`config.mk`:
```
export PLATFORM = asap7
export DESIGN_NAME = seq_detect_sched
export DESIGN_NICKNAME = d
export VERILOG_FILES = /design/src/rtl/seq_detect_sched.sv
export SDC_FILE = /design/constraint.sdc
export NUM_CORES = 1
export LEC_CHECK = 0
export BUFFER_PORTS_ARGS = -buffer_cell BUFx2_ASAP7_75t_R
export CORE_MARGIN = 2
export CORE_UTILIZATION = 45
export CORNER = TC
export CTS_CLUSTER_SIZE = 10
export DETAILED_ROUTE_END_ITERATION = 16
export PLACE_DENSITY = 0.74
export REMOVE_ABC_BUFFERS = 1
export SYNTH_ARGS = -nofsm -noshare
export SYNTH_HDL_FRONTEND = slang
export SYNTH_SLANG_ARGS = --single-unit
```
`constraint.sdc`:
```
# times in ps, capacitances in fF
create_clock -name clk -period 650 [get_ports clk]
set_input_delay 130 -clock clk [delete_from_list [all_inputs] [get_ports clk]]
set_output_delay 130 -clock clk [all_outputs]
set_load 3 [all_outputs]
```
`src/rtl/seq_detect_sched.sv`:
```
// Round-robin scheduler sharing one sequence_detect between 2**ID_W requesters; counts z hits per frame.
// Optional SEQ_SCHED_FIXED_PRI_EN: lowest-index fixed priority instead of round-robin.
module seq_detect_sched #(
  parameter int ID_W    = 2,
  parameter int FRAME_W = 8,
  parameter int CNT_W   = 4
) (
  input  logic                       clk,
  input  logic                       reset,
  input  logic [2**ID_W-1:0]         req,
  input  logic [2**ID_W*FRAME_W-1:0] frame_data,
  input  logic [2**ID_W*CNT_W-1:0]   frame_len,
  output logic [2**ID_W-1:0]         gnt,
  output logic                       busy,
  output logic                       det_rst,
  output logic                       det_x,
  input  logic                       det_z,
  output logic                       done,
  output logic [ID_W-1:0]            done_id,
  output logic [CNT_W-1:0]           hit_cnt
);

  localparam int N_REQ = 2**ID_W;
  localparam logic [N_REQ-1:0] GNT_ONE = 1;

  typedef enum logic [2:0] {IDLE, CLR, SHIFT, DRAIN, DONE} state_t;

  state_t             state, state_nxt;
  logic [FRAME_W-1:0] sreg;
  logic [CNT_W-1:0]   bit_cnt, hit, hit_nxt, sel_len, eff_len;
  logic [ID_W-1:0]    win_id, win_sel, cand, search_base;
  logic               win_vld, hit_inc;

`ifdef SEQ_SCHED_FIXED_PRI_EN
  assign search_base = '0;
`else
  logic [ID_W-1:0] rr_ptr;
  assign search_base = rr_ptr;
`endif

  // Search wraps naturally because N_REQ is a power of two.
  always_comb begin
    win_vld = 1'b0;
    win_sel = '0;
    cand    = '0;
    for (int k = 0; k < N_REQ; k++) begin
      cand = search_base + ID_W'(k);
      if (!win_vld && req[cand]) begin
        win_vld = 1'b1;
        win_sel = cand;
      end
    end
  end

  assign sel_len = frame_len[win_sel*CNT_W +: CNT_W];
  assign eff_len = (sel_len == '0 || sel_len > CNT_W'(FRAME_W)) ? CNT_W'(FRAME_W) : sel_len;

  assign hit_inc = (state == SHIFT || state == DRAIN) && det_z && (hit != '1);
  assign hit_nxt = hit + CNT_W'(hit_inc);

  always_ff @(posedge clk or negedge reset) begin
    if (!reset) state <= IDLE;
    else        state <= state_nxt;
  end

  // bit_cnt holds the number of bits still to be emitted.
  always_comb begin
    state_nxt = state;
    case (state)
      IDLE:    if (win_vld) state_nxt = CLR;
      CLR:     state_nxt = SHIFT;
      SHIFT:   if (bit_cnt == '0) state_nxt = DRAIN;
      DRAIN:   state_nxt = DONE;
      DONE:    state_nxt = IDLE;
      default: state_nxt = IDLE;
    endcase
  end

  always_ff @(posedge clk or negedge reset) begin
    if (!reset) begin
      sreg    <= '0;
      bit_cnt <= '0;
      hit     <= '0;
      win_id  <= '0;
      gnt     <= '0;
      busy    <= 1'b0;
      det_rst <= 1'b0;
      det_x   <= 1'b0;
      done    <= 1'b0;
      done_id <= '0;
      hit_cnt <= '0;
`ifndef SEQ_SCHED_FIXED_PRI_EN
      rr_ptr  <= '0;
`endif
    end else begin
      busy    <= (state_nxt != IDLE);
      det_rst <= (state_nxt == CLR);
      done    <= (state_nxt == DONE);

      if (state_nxt == SHIFT) begin
        det_x   <= sreg[FRAME_W-1];
        sreg    <= sreg << 1;
        bit_cnt <= bit_cnt - CNT_W'(1);
      end else begin
        det_x   <= 1'b0;
      end

      case (state)
        IDLE: if (win_vld) begin
          sreg    <= frame_data[win_sel*FRAME_W +: FRAME_W];
          bit_cnt <= eff_len;
          win_id  <= win_sel;
          gnt     <= GNT_ONE << win_sel;
        end
        CLR:   hit <= '0;
        SHIFT: hit <= hit_nxt;
        DRAIN: begin
          hit     <= hit_nxt;
          hit_cnt <= hit_nxt;
          done_id <= win_id;
        end
        DONE: begin
          gnt    <= '0;
`ifndef SEQ_SCHED_FIXED_PRI_EN
          rr_ptr <= win_id + ID_W'(1);
`endif
        end
        default: ;
      endcase
    end
  end

endmodule

```
==> results of run 1 <==
synthesized netlist by cell type (7+ instances only):
| library cell | instances | share of area [%] |
|---|---|---|
| INVx1 | 31 | 3.8 |
| DFFASRHQNx1 | 36 | 39 |
| OA211x2 | 33 | 11 |
| NOR2x1 | 10 | 2.5 |
| AOI211x1 | 9 | 4.5 |
| AO221x1 | 8 | 3.3 |
| OA21x2 | 11 | 3.2 |
| AO21x1 | 20 | 5.0 |
| AO211x2 | 7 | 4.6 |
| BUFx2 | 12 | 2.5 |
| AND2x2 | 8 | 2.0 |
area by class of cell:
type	instances	area, um^2	share of cell area (%)
timing repair buffer	68	4.96	11.7
clock buffer	7	0.642	1.51
tie	36	1.57	3.70
tap	64	1.87	4.39
multi-input combinational	153	18.4	43.2
sequential	36	13.6	32.1
inverter	33	1.47	3.46
logic make-up after synthesis:
kind of cell | Yosys count | share of synthesized area [%]
xor gates and xnor gates | 6 | 2.72
and+or+nand+nor | 37 | 9.62
buffers and inverters | 52 | 9.20
other | 1 | 0.124
AOI/OAI and AO/OA | 110 | 39.7
DFF | 36 | 38.6
registers in the layout, summed over array words and instances (netlist names):
| name | cells |
|---|---|
| bit_cnt | 4 |
| busy | 1 |
| det_rst | 1 |
| det_x | 1 |
| done | 1 |
| done_id | 2 |
| gnt | 4 |
| hit | 4 |
| hit_cnt | 4 |
| rr_ptr | 2 |
| sreg | 8 |
| state | 2 |
| win_id | 2 |
final timing paths:
check,startpoint,slack [ps],endpoint,cells past startpoint
setup / recovery,req[1],248,bit_cnt[3],7
hold / removal,hit[0],56,hit[0],1
setup reg to reg,rr_ptr[0],267,bit_cnt[3],6
hold reg to reg,hit[0],56,hit[0],1
max in group asynchronous,reset,514,sreg[1],1
min in group asynchronous,reset,102,hit_cnt[1],1
per-layer routing:
| layer | vias up | track usage (%) | wire length, um |
|---|---|---|---|
| M4 | 46 | 2.79 | 94 |
| M6 | 0 | 0 | 0 |
| M7 | - | 0 | 0 |
| M5 | 0 | 2.86 | 57 |
| M2 | 1422 | 12.1 | 274 |
| M1 | 1027 | - | - |
| M3 | 181 | 10.4 | 360 |
cell usage in the layout, fill, tap and decap left out, types with 5 or more instances in the layout:
cell type | netlist | routed
AND2x2 | 8 | 8
AO211x2 | 7 | 7
AO21x1 | 20 | 20
AO221x1 | 8 | 8
AOI211x1 | 9 | 9
AOI21x1 | 5 | 5
BUFx2 | 12 | 74
DFFASRHQNx1 | 36 | 36
INVx1 | 31 | 31
NAND2x1 | 5 | 5
NOR2x1 | 10 | 10
OA211x2 | 33 | 33
OA21x2 | 11 | 11
OAI21x1 | 5 | 5
TIEHIx1 | 1 | 36
XNOR2x2 | 5 | 5
power groups by stage:
stage / logic, uW / clock network, uW / registers (uW)
6_report: 252 / 36.6 / 131
5_1_grt: 265 / 39.0 / 133
2_1_floorplan: 210 / 0 / 130
3_3_place_gp: 250 / 0 / 133
3_5_place_dp: 252 / 0 / 133
4_1_cts: 252 / 37.3 / 131
per-stage QoR:
stage	cell area, um^2	instances	util, %	hold WS [ps]	power, uW
2_1_floorplan	35.1	258	-	55.0	340
3_3_place_gp	41.9	390	55.1	56.3	383
3_5_place_dp	41.9	390	55.1	57.0	385
4_1_cts	42.5	397	55.9	55.6	421
5_1_grt	42.5	397	55.9	57.5	437
6_report	42.5	397	55.9	55.6	419
==> flow_metrics.tcl, run 1 <==
set metrics [dict create \
    critPathArrivalTime_ps 434 \
    track_usage_pct 5.70 \
    drtPass1Iterations 4 \
    period_minus_slack_ps 402 \
    slew_viol_final 0 \
    viasPerCell 6.74 \
    timing.fmax_mhz 2490 \
    period_share_pct 61.8 \
    synth.avg_cell_area_um2 0.146 \
    drive_gt1_share_pct 45.6 \
    outcome "finished, final reports clean" \
    final-setup-viol-count 0 \
    initial_core_util_pct 46.5 \
    path_cells "BUFx2 > AO21x1 > NAND2x1 > OAI21x1 > AOI211x1 > OA222x2 > OA22x2" \
    startpoint_type "input pin" \
    max-slew-margin-rel_pct 40.2 \
    cts_setup_buffers 0 \
    critPathBufInv 1 \
    die_w_um 12.9 \
    switching_share_pct 41.5 \
    fill_cells 420 \
    grt_pass1_vias 2407 \
    nets 388 \
    overflow 0 \
    area_growth_pct 20.4 \
    hold_path_class "register to register" \
    yosysWarnings 1 \
    ant_nets 0 \
    place.gp.congestion 0.561 \
    ys_async_sr_fraction_pct 100 \
    ys.flop_type "DFFASRHQNx1" \
    rsz0062_at_grt "false" \
    dp_worst_setup_slack_ps 195 \
    syn_area_um2 35.3 \
    cts_root_buffer "BUFx2" \
    max_cap_violations 0 \
    ys_seq_area_share_pct 38.6 \
    pwr-share-comb_pct 60.0 \
    drt-wirelength-per-cell_um 1.98 \
    critPathCaptureType "register" \
    fin_ws_ps 248 \
    dp_hpwl_um 613 \
    hold_viol_final 0 \
    cts_tree "built" \
    path_delay_family "compound AO/OA/AOI/OAI gates" \
    tightestPinTransition_ps 192 \
    num_rows 32 \
    critPathKind "input pin to register" \
    clock_power_share_pct 8.7 \
    powerDensity_nw_per_um2 9850 \
    slowest_delay_ps 94 \
    htreeDepth 2 \
    die-area_um2 165 \
    p_leak_uw 0.0265 \
    skew_ps 5.01 \
    cts_buffers 5 \
    drc 0 \
    ctsResizeCount 0 \
    core-area_um2 76.0 \
    vias 2676 \
    cts.sinks 36 \
    sequentialPowerShare_pct 31.2 \
    grt_max_degree 37 \
    clock_path_buffers 2 \
    ir_worst_vdd_mv 2.18 \
    drt-initial-drc-count 78 \
    portBuffers 68 \
    ctsHoldBuffers 0 \
    clock_latency_ps 52 \
    p_int_uw 245 \
    tns_ps 0 \
    synthCells 242 \
    synth-seq-cells 36 \
    ys_types 35 \
    die_h_um 12.9 \
    clkSlewWorstSetupHoldPaths_ps 31 \
    switching_power_uw 174 \
    wl_um 786 \
    worstPathRequired_ps 682 \
    diodes 0 \
    worst_path_max_delay_cell "OAI21x1" \
    grt_pass1_wl_um 1230 \
    worstPathMaxFanout 22 \
    ios 69 \
]
Note: power is estimated with default switching activity, not from simulation.
==> run 2, diff against run 1 <==
Clock period 650 ps to 390 ps, I/O delays scaled along.
==> run 2 against run 1 <==
Net effect:
- die area unchanged
- routed wire length increased by 0.64%
- sequential cell count unchanged
- non-clock buffer count increased by 7
- first-iteration DRC count increased by 14%
- sequential share of layout area decreased by 0.46 points
- clock skew increased by 2.2 ps
- critical path depth decreased by 1
- core utilization increased by 0.81 points
- power increased by 69%
- largest cell class unchanged
- largest power group unchanged
- highest routed layer unchanged
==> flow_metrics.tcl, run 2 (synthesis results as in run 1) <==
set metrics [dict create \
    post-route-util_pct 56.7 \
    cts_root_buffer "BUFx2" \
    ir_worst_vdd_mv 3.68 \
    cts_tree "built" \
    nets 395 \
    vias 2770 \
    max-slew-margin-rel_pct 50.8 \
    startpoint_type "register" \
    viasPerCell 6.84 \
    top_register "sreg" \
    path_cells "OA211x2 > OAI21x1 > BUFx3 > AO211x2 > OA211x2 > AO221x1" \
    grt_pass1_vias 2513 \
    ctsHoldBuffers 0 \
    seq_area_um2 13.6 \
    tightestPinTransition_ps 157 \
    die_h_um 12.9 \
    multiInputGateArea_um2 18.4 \
    period_share_pct 82.7 \
    final-setup-viol-count 0 \
    place.gp.congestion 0.552 \
    cts_setup_buffers 0 \
    slew_viol_final 0 \
    die_w_um 12.9 \
    tns_ps 0 \
    switching_share_pct 42.3 \
    period_minus_slack_ps 322 \
    cts.sinks 36 \
    final_common_cell "BUFx2" \
    critPathArrivalTime_ps 359 \
    overflow 0 \
    hold_path_class "input pin to async pin" \
    clkSlewWorstSetupHoldPaths_ps 42 \
    wl_um 791 \
    outcome "finished, final reports clean" \
    pwr-share-comb_pct 61.1 \
    skew_ps 7.22 \
    fill_cells 448 \
    htreeDepth 2 \
    drc 0 \
    clock_path_buffers 2 \
    drtPass1Iterations 4 \
    switching_power_uw 300 \
    initial_core_util_pct 46.5 \
    largest_reg_flops 8 \
    grt_max_degree 37 \
    core-area_um2 76.0 \
    num_rows 32 \
    layout_common_cells "BUFx2, DFFASRHQNx1, TIEHIx1" \
    ios 69 \
    hold_viol_final 0 \
    slowest_delay_ps 86 \
    sequentialPowerShare_pct 30.6 \
    powerDensity_nw_per_um2 16400 \
    rsz0062_at_grt "false" \
    ctsResizeCount 0 \
    grt_pass1_wl_um 1250 \
    clock_power_share_pct 8.3 \
    worst_path_max_delay_cell "DFFASRHQNx1" \
    ant_nets 0 \
    clock_latency_ps 56 \
    critPathCaptureType "register" \
    critPathKind "register to register" \
    track_usage_pct 5.75 \
    drive_gt1_share_pct 46.9 \
    drt-initial-drc-count 89 \
    cts_buffers 5 \
    p_int_uw 409 \
    die-area_um2 165 \
    area_growth_pct 22.2 \
    max_cap_violations 0 \
    drt-wirelength-per-cell_um 1.95 \
    worstPathMaxFanout 22 \
    portBuffers 68 \
    timing.fmax_mhz 3100 \
    p_leak_uw 0.0272 \
    worstPathRequired_ps 426 \
    dp_hpwl_um 637 \
    diodes 0 \
    cpMostUsedCell "OA211x2" \
]
run 2: metal layers:
layer | global-route usage [%] | vias up | wire length (um)
M4 | 2.57 | 44 | 87
M7 | 0 | - | 0
M6 | 0 | 0 | 0
M2 | 11.8 | 1513 | 275
M1 | - | 1042 | -
M3 | 11.0 | 171 | 371
M5 | 2.86 | 0 | 57
run 2: cell type report:
| type | count | area share (%) |
|---|---|---|
| Tap cell | 64 | 4.32 |
| Clock buffer | 5 | 0.845 |
| Tie cell | 36 | 3.65 |
| Sequential cell | 36 | 31.6 |
| Clock inverter | 3 | 0.642 |
| Multi-Input combinational cell | 153 | 42.6 |
| Inverter | 33 | 3.41 |
| Timing Repair Buffer | 75 | 12.9 |
run 2: worst paths after layout:
check / from / end / slack (ps) / cells after the start
setup / recovery: rr_ptr[1] / sreg[6] / 68 / 6
hold / removal: reset / hit_cnt[2] / 46 / 1
setup reg to reg: rr_ptr[1] / sreg[6] / 68 / 6
hold reg to reg: hit[0] / hit[0] / 54 / 1
max in group asynchronous: reset / sreg[3] / 309 / 1
min in group clk: hit[0] / hit[0] / 54 / 1
run 2: stage by stage:
stage / hold slack [ps] / cells / power, uW / area [um^2] / setup slack [ps]
after floorplan: 55.0 / 258 / 567 / 35.1 / 47.4
final: 46.1 / 405 / 710 / 43.2 / 67.6
after global routing: 46.6 / 405 / 739 / 43.2 / 58.5
after CTS: 48.1 / 405 / 712 / 43.2 / 71.2
after global placement: 56.3 / 397 / 652 / 42.5 / 51.6
after detailed placement: 56.9 / 397 / 656 / 42.5 / 47.4
run 2: worst max-delay path: cells and delay by family (launching register included):
kind | cells | cell delay (ps)
AOI/OAI and AO/OA | 5 | 166
buffers and inverters | 1 | 44
DFF | 1 | 86
run 2: power groups by stage:
| stage | Clock, uW | Sequential, uW | Combinational [uW] |
|---|---|---|---|
| floorplan | 0 | 216 | 351 |
| global placement | 0 | 221 | 431 |
| detailed placement | 0 | 222 | 434 |
| CTS | 59.2 | 218 | 435 |
| global route | 61.8 | 221 | 456 |
| finish | 58.6 | 217 | 434 |
==> run 3, diff against run 2 <==
Settings changed: PLACE_DENSITY 0.74 to 0.77.
Clock period 390 ps to 270 ps, I/O delays scaled along.
==> run 3 against run 2 <==
Net effect:
- the run now ends with negative setup slack unresolved
- routed wire length rose by 8.0%
- clock skew down 1.9 ps
- core utilization is 4.6 points higher
- hold slack got worse by 24 ps
- design area rose by 8.1%
- sequential power grew 41%
- first-iteration DRC count shrank 17%
- cell count increased by 7.4%
- die area stayed put
- sequential cell count is the same
- clock power up 66%
==> flow_metrics.tcl, run 3 (synthesis results as in run 1) <==
set metrics [dict create \
    highest_layer "M5" \
    track_usage_pct 6.36 \
    max-slew-margin-rel_pct 51.1 \
    hold_viol_final 0 \
    grt_pass1_wl_um 1390 \
    max_cap_violations 0 \
    diodes 0 \
    wl_m4_um 77 \
    cts.sinks 36 \
    r2r_start "rr_ptr[1]" \
    final_area_um2 46.7 \
    slew_viol_final 0 \
    post-route-util_pct 61.3 \
    drc 0 \
    ant_nets 0 \
    layout_common_cells "BUFx2, DFFASRHQNx1, TIEHIx1" \
    drt-wirelength-per-cell_um 1.96 \
    area_growth_pct 32.1 \
    critPathCaptureType "register" \
    hold_path_class "input pin to async pin" \
    die-area_um2 165 \
    final_common_cell "BUFx2" \
    grt_max_degree 37 \
    drt-initial-drc-count 74 \
    dp_worst_setup_slack_ps -22.1 \
    rsz0062_at_grt "true" \
    fill_cells 415 \
    die_h_um 12.9 \
    vias 2943 \
    reg2regPathDepth 7 \
    cts_tree "built" \
    r2r-end "sreg[7]" \
    cts_buffers 5 \
    ir_worst_vdd_mv 6.47 \
    num_rows 32 \
    dp_hpwl_um 705 \
    worstPathMaxFanout 11 \
    fin_ws_ps -30.7 \
    worstPathRequired_ps 317 \
    drt-m2-wl_um 268 \
    multiInputGateArea_um2 18.5 \
    htreeDepth 2 \
    core-area_um2 76.0 \
    seq_area_um2 13.6 \
    die_w_um 12.9 \
    crit_start "rr_ptr[1]" \
    place.gp.congestion 0.567 \
    portBuffers 68 \
    cpMostUsedCell "OA211x2" \
    period_share_pct 111 \
    final-setup-viol-count 12 \
    critPathBufInv 2 \
    largest_reg_flops 8 \
    worst_path_max_delay_cell "DFFASRHQNx1" \
    hold_ws_ps 22.3 \
    viasPerCell 6.77 \
    skew_ps 5.32 \
    outcome "finished with violations" \
    critPathArrivalTime_ps 348 \
    timing.fmax_mhz 3330 \
    path_cells "BUFx3 > OA211x2 > BUFx6f > OA211x2 > AO211x2 > OA211x2 > AO221x1" \
    cp.depth 7 \
    setup.worst_path.end "sreg[7]" \
    p_leak_uw 0.0326 \
    critPathKind "register to register" \
    violations "negative setup slack" \
    dr_wl_m3_um 447 \
    initial_core_util_pct 46.5 \
    ios 69 \
    path_delay_family "compound AO/OA/AOI/OAI gates" \
    wl_um 854 \
    nets 425 \
    period_minus_slack_ps 301 \
    clock_path_buffers 2 \
    powerDensity_nw_per_um2 24900 \
    clkSlewWorstSetupHoldPaths_ps 34 \
    dpl_cell_area_um2 45.0 \
    clock_latency_ps 52 \
    tightestPinTransition_ps 156 \
    slowest_delay_ps 78 \
    drtPass1Iterations 4 \
    drive_gt1_share_pct 52.0 \
    top_register "sreg" \
    startpoint_type "register" \
    cts_root_buffer "BUFx2" \
    p_total_uw 1160 \
    grt_pass1_vias 2781 \
    overflow 0 \
    rrSetupSlack_ps -31 \
]
[run 3: power by group]
group          total [uW]  switching (uW)  internal [uW]
combinational         757             361            396
clock                97.1            52.0           45.1
sequential            307            46.1            261
[run 3: metrics by stage]
step	setup TNS, ps	cells
6_report	-310	435
5_1_grt	-390	435
4_1_cts	-255	433
3_5_place_dp	-189	419
3_3_place_gp	-145	419
2_1_floorplan	-733	258
[run 3: cell type report]
class	count	area share [%]
tie	36	3.38
timing repair buffer	105	18.9
inverter	33	3.19
clock inverter	1	0.156
sequential	36	29.3
multi-input combinational	153	39.6
clock buffer	7	1.53
tap	64	4.00
[run 3: timing repair]
| action | CTS | global route |
|---|---|---|
| endpoints found under the setup margin | 11 | 13 |
| gates resized for setup | 1 | 6 |
| hold buffers | 0 | 0 |
| pin swaps | 9 | 3 |
| endpoints found under the hold margin | 0 | 0 |
| setup buffers | 5 | 2 |
| gates cloned | 1 | 0 |
[run 3: layer usage]
| layer | GRT usage, % | up-vias |
|---|---|---|
| M1 | - | 1102 |
| M2 | 12.5 | 1583 |
| M3 | 13.6 | 197 |
| M4 | 1.95 | 61 |
| M5 | 2.76 | 0 |
| M6 | 0 | 0 |
| M7 | 0 | - |
[run 3: how the worst min path moves through the flow]
stage	slack [ps]	depth (start not counted)	from	to
3_3_place_gp	56	1	hit[0]	hit[0]
6_report	22	1	reset	hit_cnt[1]
3_5_place_dp	57	1	hit_cnt[0]	hit_cnt[0]
2_1_floorplan	33	0	reset	bit_cnt[0]
5_1_grt	26	1	reset	hit_cnt[1]
4_1_cts	26	1	reset	hit_cnt[2]
